===== config.mk =====
export PLATFORM = asap7
export DESIGN_NAME = digit_entry_sequencer
export DESIGN_NICKNAME = d
export VERILOG_FILES = /design/src/rtl/digit_entry_sequencer.sv
export SDC_FILE = /design/constraint.sdc
export NUM_CORES = 1
export LEC_CHECK = 0
export ABC_AREA = 1
export BUFFER_PORTS_ARGS = -buffer_cell BUFx2_ASAP7_75t_R
export CAP_MARGIN = 20
export CORE_ASPECT_RATIO = 0.5
export CORE_MARGIN = 1.5
export CORE_UTILIZATION = 35
export CORNER = TC
export CTS_BUF_LIST = BUFx4_ASAP7_75t_R BUFx8_ASAP7_75t_R
export DETAILED_ROUTE_END_ITERATION = 16
export SETUP_SLACK_MARGIN = 30.0
export SLEW_MARGIN = 20
export SYNTH_ARGS = -nofsm -noshare
export SYNTH_HDL_FRONTEND = slang
export SYNTH_SLANG_ARGS = --single-unit

===== constraint.sdc =====
# times in ps, capacitances in fF
create_clock -name CLOCK_50 -period 590 [get_ports CLOCK_50]
set_input_delay 118 -clock CLOCK_50 [delete_from_list [all_inputs] [get_ports CLOCK_50]]
set_output_delay 118 -clock CLOCK_50 [all_outputs]
set_load 2 [all_outputs]

===== src/rtl/digit_entry_sequencer.sv =====
// Control FSM for the board digit-entry datapath: key edge detection, digit
// counter, clear/commit writes into an external 16x4 RAM, and scrolling playback.
module digit_entry_sequencer #(
  parameter int DEPTH        = 7,
  parameter int NUM_MAX      = 9,
  parameter int SCROLL_TICKS = 5_000_000
) (
  input  logic        CLOCK_50,
  input  logic        resetn,
  input  logic        key_inc_n,
  input  logic        key_next_n,
  input  logic        play,
  output logic        mem_we,
  output logic [3:0]  mem_addr,
  output logic [3:0]  mem_wdata,
  input  logic [3:0]  mem_rdata,
  output logic [3:0]  num,
  output logic [3:0]  addr,
  output logic [23:0] disp,
  output logic        busy
);

  typedef enum logic [1:0] {S_CLEAR, S_ENTRY, S_COMMIT, S_PLAY} state_e;

  localparam int              SW          = (SCROLL_TICKS > 1) ? $clog2(SCROLL_TICKS) : 1;
  localparam logic [3:0]      LAST_POS    = 4'(DEPTH - 1);
  localparam logic [3:0]      NUM_TOP     = 4'(NUM_MAX);
  localparam logic [SW-1:0]   SCROLL_LAST = SW'(SCROLL_TICKS - 1);

  state_e        state_q, state_d;
  logic [3:0]    addr_q, addr_d;
  logic [3:0]    num_q, num_d;
  logic [3:0]    clr_ptr_q, clr_ptr_d;
  logic [3:0]    rd_ptr_q, rd_ptr_d;
  logic [SW-1:0] scroll_q, scroll_d;
  logic [23:0]   disp_q, disp_d;
  // [0]=s1, [1]=s2, [2]=s3 history
  logic [2:0]    inc_sync_q, inc_sync_d;
  logic [2:0]    next_sync_q, next_sync_d;
  logic          inc_press, next_press;

  assign inc_press  = inc_sync_q[2]  & ~inc_sync_q[1];
  assign next_press = next_sync_q[2] & ~next_sync_q[1];

  always_comb begin
    state_d     = state_q;
    addr_d      = addr_q;
    num_d       = num_q;
    clr_ptr_d   = clr_ptr_q;
    rd_ptr_d    = rd_ptr_q;
    scroll_d    = scroll_q;
    disp_d      = disp_q;
    inc_sync_d  = {inc_sync_q[1:0], key_inc_n};
    next_sync_d = {next_sync_q[1:0], key_next_n};

    case (state_q)
      S_CLEAR: begin
        if (clr_ptr_q == LAST_POS) begin
          clr_ptr_d = 4'd0;
          state_d   = S_ENTRY;
        end else begin
          clr_ptr_d = clr_ptr_q + 4'd1;
        end
      end
      S_ENTRY: begin
        if (next_press) begin
          state_d = S_COMMIT;
        end else if (play) begin
          state_d  = S_PLAY;
          rd_ptr_d = 4'd0;
          scroll_d = '0;
        end else if (inc_press) begin
          num_d = (num_q == NUM_TOP) ? 4'd0 : num_q + 4'd1;
        end
      end
      S_COMMIT: begin
        addr_d  = (addr_q == LAST_POS) ? 4'd0 : addr_q + 4'd1;
        num_d   = 4'd0;
        state_d = S_ENTRY;
      end
      default: begin
        if (!play) begin
          state_d = S_ENTRY;
        end else if (scroll_q == SCROLL_LAST) begin
          scroll_d = '0;
          disp_d   = {disp_q[19:0], mem_rdata};
          rd_ptr_d = (rd_ptr_q == LAST_POS) ? 4'd0 : rd_ptr_q + 4'd1;
        end else begin
          scroll_d = scroll_q + SW'(1);
        end
      end
    endcase

    if (state_d == S_ENTRY)
      disp_d = {16'hFFFF, addr_d, num_d};
    else if (state_q == S_ENTRY && state_d == S_PLAY)
      disp_d = 24'hFFFFFF;
  end

  always_ff @(posedge CLOCK_50) begin
    if (!resetn) begin
      state_q     <= S_CLEAR;
      addr_q      <= 4'd0;
      num_q       <= 4'd0;
      clr_ptr_q   <= 4'd0;
      rd_ptr_q    <= 4'd0;
      scroll_q    <= '0;
      disp_q      <= 24'hFFFFFF;
      inc_sync_q  <= 3'b111;
      next_sync_q <= 3'b111;
    end else begin
      state_q     <= state_d;
      addr_q      <= addr_d;
      num_q       <= num_d;
      clr_ptr_q   <= clr_ptr_d;
      rd_ptr_q    <= rd_ptr_d;
      scroll_q    <= scroll_d;
      disp_q      <= disp_d;
      inc_sync_q  <= inc_sync_d;
      next_sync_q <= next_sync_d;
    end
  end

  // Gating with resetn keeps a reset landing mid-COMMIT from writing the RAM.
  always_comb begin
    mem_we    = resetn && (state_q == S_CLEAR || state_q == S_COMMIT);
    mem_wdata = (state_q == S_COMMIT) ? num_q : 4'd0;
    case (state_q)
      S_CLEAR: mem_addr = clr_ptr_q;
      S_PLAY:  mem_addr = rd_ptr_q;
      default: mem_addr = addr_q;
    endcase
  end

  assign busy = (state_q == S_CLEAR) || (state_q == S_COMMIT);
  assign num  = num_q;
  assign addr = addr_q;
  assign disp = disp_q;

endmodule


==> reports/summary.md, run 1 <==
* 44.0% — tightest slew margin relative to the limit
* 532 — Net count, final
* 1.78 µm — average wire per cell in the routed design
* 0.960 mV — VDD IR-drop max
* 11.4% — share of power burned in combinational logic
* no — setup repair after global routing missed its margin
* 0.124 µm² — Syn Area/Cell
* 0 — drt drc
* 179 ps — slew at the pin closest to its max-slew limit
* 8 — Worst Path Max Fanout
* 3,820 — total via count after detailed routing
* 12.2 µm — Die Y
* 63.2 µm² — placement-stage cell area
* 0 — Final Hold Fails
* 36.2% — starting utilization of the core area
* 463 µm — Routed M2 length
* 1060 µm — Post-Route WL
* 0 — count of cells resized by post-cts repair
* 20.7 µm² — sequential cell area in the final layout
* register to register — Tightest Hold Check Type
* 154 ps — Post-Place Setup Slack
* 29.3% — switching portion of total power
* 8 — FF-to-FF path depth
* scroll_q[16] — capture instance of the worst register-to-register path
* 2.30 GHz — max frequency
* 1.70% — M4 Use GR
* 73.8% — post-route clock period utilization
* NOR2x1_ASAP7_75t_R — leading cell type in the layout, fill and taps excluded
* 3 — H-tree levels
* 35.1% — proportion of synthesized chip area in sequential cells
* 155 ps — least setup slack across all paths after layout
* 25 ps — clock-pin slew on the worst setup and hold paths
* 0% — asr flop ratio synth
* 35 — DRC marker count from the first detailed-route iteration
* DFFHQNx1_ASAP7_75t_R — Post-synth top flop
* 435 ps — crit path time final
* 33.7% — fraction of power consumed by the clock network
* 33.3 µm² — total area of multi-input combinational cells
* 793 — filler instances
* 174 ps — R2R setup slack
* 0 — setup fix buffers added after clock tree synthesis
* 4.26 ps — worst clock skew on the final layout
* 34 — count of unique library cells instantiated by Yosys
* finished, final reports clean — status
* 0 — antenna diode count
* 827 µm — DP HPWL
* 9.63% — growth of design area from synthesis to finish
* 36 — maximum number of pins on one net before global-route repair
* 3,604 — via count of the first global-routing pass
* 260 µm² — DIE AREA
* state_q[0] — critical path startpoint
* 503 µm — wire length on M3
* state_q[0] — FF-to-FF Start
* 0 — global-route congestion overflow total
* 11.8% — M2 Use GR
* register to primary output — Worst Setup Path Type
* primary output — CP Capture Type
* 484 — Synthesized Nets
* 71 — CTS sink cnt
* 317 ps — Data arrival, critical path
* 0 ps — total negative slack
* 1740 µm — global-route wire length before repair
* 59.0 µm² — cell area after synthesis
* 21.4 µm — horizontal die dimension
* 51 — number of I/O pins
* BUFx4_ASAP7_75t_R — clock root buffer
* M2 — busiest metal layer after global routing
* 5.11% — total routing resource utilization after global routing
* 64.7 µm² — total non-filler cell area in the finished layout
* 74 x NOR2x1_ASAP7_75t_R, 73 x INVx1_ASAP7_75t_R, 71 x DFFHQNx1_ASAP7_75t_R — commonest cells after routing, fill and taps aside
* 0.533 — gp weighted congestion
* done — TritonCTS clock tree
* 0 — setup violation total in the final timing report
* 0.0566 µW — Lkg Pwr
* mem_addr[0] — destination of the critical timing path
* 2 — buffer depth of the longest clock path
* 45.7 ps — Min Hold Slack
* 0 — number of max-cap violations
* 9.91% — M3 track demand over resource in global routing
* 71 — register bit count reported by yosys
* 52 µm — DR WL M4
* 3 — router iterations before antenna repair
* 1 — count of yosys warnings during synthesis
* 78.1 µW — switching power
* 21.4% — fraction of final layout cells with drive strength greater than 1
* 472 ps — Req. time, crit path
* 0 — number of buffers added to fix hold violations after cts
* 9 — total CTS buffers
* 475 — number of instances in the synthesized netlist
* 50 — number of port buffers
* 0 — final-report max-slew violation count
* 4120 nW/µm² — total power density per cell area
* 33 — FP Rows
* 188 µW — Int Power
* register — startpoint type of the worst setup path
* 163 µm² — total core area
* 6.43 — post-DR vias/cell
* 55.0% — fraction of power consumed by sequential logic
* 0 — Antenna Nets Post-Route
* 64 ps — clock insertion delay at the later pin of the skew report
==> power by group through the flow <==
| stage | Clock (µW) | Sequential [µW] | Combinational [µW] |
|---|---|---|---|
| 6_report | 89.8 | 147 | 30.3 |
| 5_1_grt | 96.3 | 147 | 32.2 |
| 4_1_cts | 91.3 | 147 | 30.8 |
| 3_5_place_dp | 0 | 153 | 30.7 |
| 3_3_place_gp | 0 | 153 | 30.5 |
| 2_1_floorplan | 0 | 152 | 26.0 |
==> synth_stat cells, types with 6 or more instances <==
cell	instances	share of area, %
NAND3x1_ASAP7_75t_R	15	4.1
DFFHQNx1_ASAP7_75t_R	71	35
NAND2x1_ASAP7_75t_R	54	8.0
AND3x1_ASAP7_75t_R	12	1.8
AND2x2_ASAP7_75t_R	12	1.8
OA21x2_ASAP7_75t_R	9	1.6
OA211x2_ASAP7_75t_R	6	1.2
OAI21x1_ASAP7_75t_R	35	6.9
NOR3x1_ASAP7_75t_R	9	2.4
AOI21x1_ASAP7_75t_R	49	9.7
AO21x1_ASAP7_75t_R	6	0.89
INVx1_ASAP7_75t_R	73	5.4
NOR2x1_ASAP7_75t_R	74	11
BUFx2_ASAP7_75t_R	9	1.1
==> state kept, by name (all words and copies together), names as in the netlist <==
register / count
inc_sync_q: 3
disp: 24
addr: 4
state_q: 2
num: 4
scroll_q: 23
rd_ptr_q: 4
next_sync_q: 3
clr_ptr_q: 4
==> worst max-delay path, stage by stage (launching register included) <==
cell	delay, ps
DFFHQNx1_ASAP7_75t_R	92
NAND2x1_ASAP7_75t_R	71
NAND2x1_ASAP7_75t_R	28
AO221x1_ASAP7_75t_R	37
BUFx2_ASAP7_75t_R	23
==> final cells by class <==
cell class                 count  share of cell area, %
sequential                    71                   32.0
inverter                      78                   5.45
clock buffer                   9                   1.42
clock inverter                 7                  0.901
tap                           66                   2.97
timing repair buffer          51                   5.77
multi-input combinational    312                   51.5
==> metal layers <==
| layer | vias to the layer above | share of wire (%) |
|---|---|---|
| M1 | 1614 | - |
| M2 | 2050 | 44 |
| M3 | 107 | 48 |
| M4 | 49 | 4.9 |
| M5 | 0 | 3.5 |
| M6 | 0 | 0 |
| M7 | - | 0 |
==> logic make-up (layout without fill, tap and decap cells) <==
kind of cell | count (synthesis) | count (layout) | share of synthesized area (%)
flops | 71 | 71 | 35.1
simple gates | 189 | 189 | 31.4
xor+xnor | 8 | 8 | 2.20
compound gates | 115 | 115 | 22.8
buf+inv | 92 | 145 | 8.47
==> worst min path at each step <==
stage,to,cells after the start,slack (ps),startpoint
2_1_floorplan,inc_sync_q[1],1,46,inc_sync_q[0]
3_3_place_gp,next_sync_q[1],1,46,next_sync_q[0]
3_5_place_dp,next_sync_q[1],1,46,next_sync_q[0]
4_1_cts,next_sync_q[1],1,46,next_sync_q[0]
5_1_grt,inc_sync_q[1],1,48,inc_sync_q[0]
6_report,next_sync_q[1],1,46,next_sync_q[0]
==> stage by stage <==
| step | cells | utilization (%) | power, µW |
|---|---|---|---|
| after global placement | 578 | 38.8 | 183 |
| after detailed placement | 578 | 38.8 | 183 |
| after floorplan | 475 | - | 178 |
| after global routing | 594 | 39.7 | 275 |
| after CTS | 594 | 39.7 | 269 |
| final | 594 | 39.7 | 267 |
Power figures use the tool's default switching activity.
==> inputs of run 2 (changes only) <==
==> constraint.sdc (replaced) <==
# times in ps, capacitances in fF
create_clock -name CLOCK_50 -period 450 [get_ports CLOCK_50]
set_input_delay 90 -clock CLOCK_50 [delete_from_list [all_inputs] [get_ports CLOCK_50]]
set_output_delay 90 -clock CLOCK_50 [all_outputs]
set_load 2 [all_outputs]
==> run 2 against run 1 <==
Effect of this change: final area up 0.14%; sequential share of layout area about the same; first-iteration DRC count up 40%; power up 31%; global-route usage up 0.076 points; non-clock buffer count up 1; critical path type unchanged; largest power group unchanged.
==> reports/summary.md, run 2 (same netlist as run 1, synthesis figures left out) <==
* finished, final reports clean — status
* DFFHQNx1_ASAP7_75t_R — Worst path slowest cell
* 4.18 ps — worst clock skew on the final layout
* state_q[0] — FF-to-FF Start
* 3 — router iterations before antenna repair
* 51 — number of I/O pins
* 3,570 — via count of the first global-routing pass
* 50 — number of port buffers
* 12.2 µm — Die Y
* 360 ps — Req. time, crit path
* 6.35 — post-DR vias/cell
* inc_sync_q[0] — source of the worst hold timing path
* 533 — Net count, final
* 313 ps — Data arrival, critical path
* 1.80 µm — average wire per cell in the routed design
* BUFx4_ASAP7_75t_R — clock root buffer
* 42.3% — tightest slew margin relative to the limit
* 403 ps — crit path time final
* 49 — DRC marker count from the first detailed-route iteration
* 2.48 GHz — max frequency
* 0 — number of max-cap violations
* 1.40 mV — VDD IR-drop max
* NOR2x1_ASAP7_75t_R — leading cell type in the layout, fill and taps excluded
* 0 — global-route congestion overflow total
* 3,779 — total via count after detailed routing
* 39.7% — Layout Utilization
* simple AND/OR/NAND/NOR gates — cell family with the largest share of critical-path delay
* 0 — antenna diode count
* 0 — drt drc
* 74 x NOR2x1_ASAP7_75t_R, 73 x INVx1_ASAP7_75t_R, 71 x DFFHQNx1_ASAP7_75t_R — commonest cells after routing, fill and taps aside
* primary output — CP Capture Type
* 7 — FF-to-FF path depth
* 834 µm — DP HPWL
* 1750 µm — global-route wire length before repair
* 5390 nW/µm² — total power density per cell area
* 0 — final-report max-slew violation count
* 0 — setup fix buffers added after clock tree synthesis
* NAND2x1, NAND2x1, AO221x1, BUFx2 — cells along the critical path
* NAND2x1_ASAP7_75t_R — library cell appearing most often on the critical path
* 185 ps — slew at the pin closest to its max-slew limit
* 0 — setup violation total in the final timing report
* 36.2% — starting utilization of the core area
* 63.3 µm² — placement-stage cell area
* 64.8 µm² — total non-filler cell area in the finished layout
* 1070 µm — Post-Route WL
* inc_sync_q[1] — hold worst-path end
* 33 — FP Rows
* 8 — Worst Path Max Fanout
* register — startpoint type of the worst setup path
* 1 — cell depth of the worst hold path
* 9 — total CTS buffers
* 71 — CTS sink cnt
* no — setup repair after global routing missed its margin
* 9.78% — growth of design area from synthesis to finish
* 89.6% — post-route clock period utilization
* disp[9] — capture instance of the worst register-to-register path
* register to primary output — Worst Setup Path Type
* 0 ps — total negative slack
* 0.0568 µW — Lkg Pwr
* 0 — Final Hold Fails
* 92 ps — maximum single-stage delay on the critical path
* 26 ps — clock-pin slew on the worst setup and hold paths
* 0 — number of buffers added to fix hold violations after cts
* 5.18% — total routing resource utilization after global routing
* 163 µm² — total core area
* done — TritonCTS clock tree
* 1 — buffers and inverters on the worst path
* 21.4 µm — horizontal die dimension
* 0 — count of cells resized by post-cts repair
* 85 ps — R2R setup slack
* 21.6% — fraction of final layout cells with drive strength greater than 1
* 3 — H-tree levels
* 0 — Antenna Nets Post-Route
* 36 — maximum number of pins on one net before global-route repair
* 64 ps — clock insertion delay at the later pin of the skew report
* 2 — buffer depth of the longest clock path
* 24 — Largest register FFs
* register to register — Tightest Hold Check Type
* 0.550 — gp weighted congestion
* 260 µm² — DIE AREA
[run 2: per-layer routing]
metal,wire length [µm],vias up,global-route usage (%)
M4,50,52,1.67
M1,-,1615,-
M2,470,2011,11.9
M6,0,0,0
M7,0,-,0
M3,501,101,10.1
M5,47,0,1.59
[run 2: layout make-up]
type / instances / area, µm²
fillers: 847 / 98.3
multi-input cells: 312 / 33.3
flip-flops and latches: 71 / 20.7
repair buffers: 52 / 3.82
inverters: 78 / 3.53
well taps: 66 / 1.92
clock buffers: 9 / 0.919
clock inverters: 7 / 0.583
[run 2: worst max path at each step]
stage                     from     endpoint  slack, ps  depth (start not counted)
finish              state_q[0]  mem_addr[0]         47                          4
global route        state_q[0]  mem_addr[0]         34                          4
CTS                 state_q[0]  mem_addr[0]         44                          4
detailed placement        play     disp[23]         75                          9
global placement          play     disp[21]         79                          9
floorplan                 play     disp[12]        121                          9
[run 2: through the flow]
stage               total power, µW  instances  worst slack, ps  hold slack, ps
CTS                             353        595             43.6            44.5
floorplan                       234        475              121            45.7
global placement                240        579             79.4            46.1
detailed placement              241        579             74.8            46.3
finish                          349        595             46.7            45.8
global route                    361        595             33.6            41.5
[run 2: power breakdown]
group	switching [µW]	internal, µW
Combinational	26.0	13.8
Clock	74.1	43.3
Sequential	2.26	190
Total	102	247
[run 2: worst register-to-register path: stages (launching register included)]
cell                  delay [ps]
DFFHQNx1_ASAP7_75t_R          92
NAND2x2_ASAP7_75t_R           47
AOI21x1_ASAP7_75t_R           35
OAI21x1_ASAP7_75t_R           55
INVx4_ASAP7_75t_R             24
NAND2x2_ASAP7_75t_R           53
AOI21x1_ASAP7_75t_R           32
OAI21x1_ASAP7_75t_R           12
==> inputs of run 3 (changes only) <==
--- a/config.mk
+++ b/config.mk
@@ -14,6 +14,7 @@
 export CORNER = TC
 export CTS_BUF_LIST = BUFx4_ASAP7_75t_R BUFx8_ASAP7_75t_R
 export DETAILED_ROUTE_END_ITERATION = 16
+export REMOVE_ABC_BUFFERS = 1
 export SETUP_SLACK_MARGIN = 30.0
 export SLEW_MARGIN = 20
 export SYNTH_ARGS = -nofsm -noshare
==> run 3 against run 2 <==
Effect of this change: clock power is essentially flat; worst setup slack improved by 2.3 ps; non-clock buffer count unchanged; register-to-register slack lost 8 ps; critical path type unchanged; critical endpoint is now mem_addr[3].
==> reports/summary.md, run 3 (same netlist as run 1, synthesis figures left out) <==
* 21.4 µm — horizontal die dimension
* 5.17% — total routing resource utilization after global routing
* finished, final reports clean — status
* 21.7% — fraction of final layout cells with drive strength greater than 1
* 69 — DRC marker count from the first detailed-route iteration
* 260 µm² — DIE AREA
* register — startpoint type of the worst setup path
* 63.3 µm² — placement-stage cell area
* 0 ps — total negative slack
* 0 — antenna diode count
* 0.531 — gp weighted congestion
* 71 — CTS sink cnt
* 89.1% — post-route clock period utilization
* 0.0569 µW — Lkg Pwr
* 77 ps — R2R setup slack
* 74 x NOR2x1_ASAP7_75t_R, 73 x INVx1_ASAP7_75t_R, 71 x DFFHQNx1_ASAP7_75t_R — commonest cells after routing, fill and taps aside
* 42.6 ps — Min Hold Slack
* 0 — drt drc
* 6.40 — post-DR vias/cell
* 50 — number of port buffers
* 4.22 ps — worst clock skew on the final layout
* 1080 µm — Post-Route WL
* 5360 nW/µm² — total power density per cell area
* 0 — Final Hold Fails
* 3,545 — via count of the first global-routing pass
* DFFHQNx1_ASAP7_75t_R — Worst path slowest cell
* 2 — buffers and inverters on the worst path
* 24 — Largest register FFs
* NOR2x1_ASAP7_75t_R — leading cell type in the layout, fill and taps excluded
* 9 — total CTS buffers
* 3,808 — total via count after detailed routing
* BUFx4_ASAP7_75t_R — clock root buffer
* 64 ps — clock insertion delay at the later pin of the skew report
* 1740 µm — global-route wire length before repair
* primary output — CP Capture Type
* 0 — Antenna Nets Post-Route
* NAND2x1_ASAP7_75t_R — library cell appearing most often on the critical path
* 39.8% — Layout Utilization
* 36 — maximum number of pins on one net before global-route repair
* 8 — Worst Path Max Fanout
* 0 — global-route congestion overflow total
* 348 µW — post-layout total power
* 0 — number of max-cap violations
* 99 ps — maximum single-stage delay on the critical path
* 40.5% — tightest slew margin relative to the limit
* INVx2, NAND2x1, NAND2x1, AO221x1, BUFx2 — cells along the critical path
* 163 µm² — total core area
* 1.81 µm — average wire per cell in the routed design
* 401 ps — crit path time final
* register to primary output — Worst Setup Path Type
* 533 — Net count, final
* 36.2% — starting utilization of the core area
* 20.7 µm² — sequential cell area in the final layout
* 360 ps — Req. time, crit path
* 311 ps — Data arrival, critical path
* 2.49 GHz — max frequency
* flip-flops — cell family with the largest share of critical-path delay
* 2 — buffer depth of the longest clock path
* 9.88% — growth of design area from synthesis to finish
* 0 — final-report max-slew violation count
* 837 µm — DP HPWL
* 1.61 mV — VDD IR-drop max
* 51 — number of I/O pins
* 0 — setup violation total in the final timing report
* no — setup repair after global routing missed its margin
* 64.9 µm² — total non-filler cell area in the finished layout
* 33.4 µm² — total area of multi-input combinational cells
* 33 — FP Rows
* 831 — filler instances
* 25 ps — clock-pin slew on the worst setup and hold paths
* 3 — router iterations before antenna repair
* 190 ps — slew at the pin closest to its max-slew limit
* done — TritonCTS clock tree
* 12.2 µm — Die Y
* register to register — Tightest Hold Check Type
* 3 — H-tree levels
## run 3: stage by stage
step	setup slack [ps]	std cells
floorplan	63.5	461
global placement	77.4	579
detailed placement	74.4	579
CTS	43.0	595
global route	33.9	595
finish	49.0	595
## run 3: path summary, 6_finish.rpt
kind	start	depth (start not counted)	to
max	state_q[0]	5	mem_addr[3]
min	next_sync_q[0]	1	next_sync_q[1]
max reg2reg	state_q[0]	7	disp[19]
min reg2reg	next_sync_q[0]	1	next_sync_q[1]
## run 3: power breakdown
group / leakage (µW) / total, µW / switching [µW] / internal (µW)
logic: 0.0397 / 39.9 / 26.0 / 13.8
registers: 0.0154 / 192 / 2.32 / 190
clock network: 0.00174 / 116 / 72.7 / 43.0
total: 0.0569 / 348 / 101 / 247
## run 3: layout make-up
type                            instances  area share (%)
Multi-Input combinational cell        312            51.5
Sequential cell                        71            31.9
Clock buffer                            9            1.42
Timing Repair Buffer                   52            5.89
Tap cell                               66            2.97
Clock inverter                          7           0.899
Inverter                               78            5.44
## run 3: metal layers
metal	routed length [µm]	GRT usage, %
M3	476	9.29
M7	0	0
M6	0	0
M4	62	1.85
M5	39	1.50
M2	497	12.6
## run 3: worst reg2reg max path, stage delays in order (launching register included)
cell                  delay (ps)
DFFHQNx1_ASAP7_75t_R          99
NOR2x2_ASAP7_75t_R            47
AO21x2_ASAP7_75t_R            44
OAI21x1_ASAP7_75t_R           45
INVx4_ASAP7_75t_R             24
NAND2x2_ASAP7_75t_R           52
AOI21x1_ASAP7_75t_R           32
OAI21x1_ASAP7_75t_R           13
## run 3: timing repair
action	in CTS	in global routing
setup endpoints to repair	0	4
hold buffers	0	0
setup buffers	0	0
hold endpoints to repair	0	0
gates resized for setup	0	1
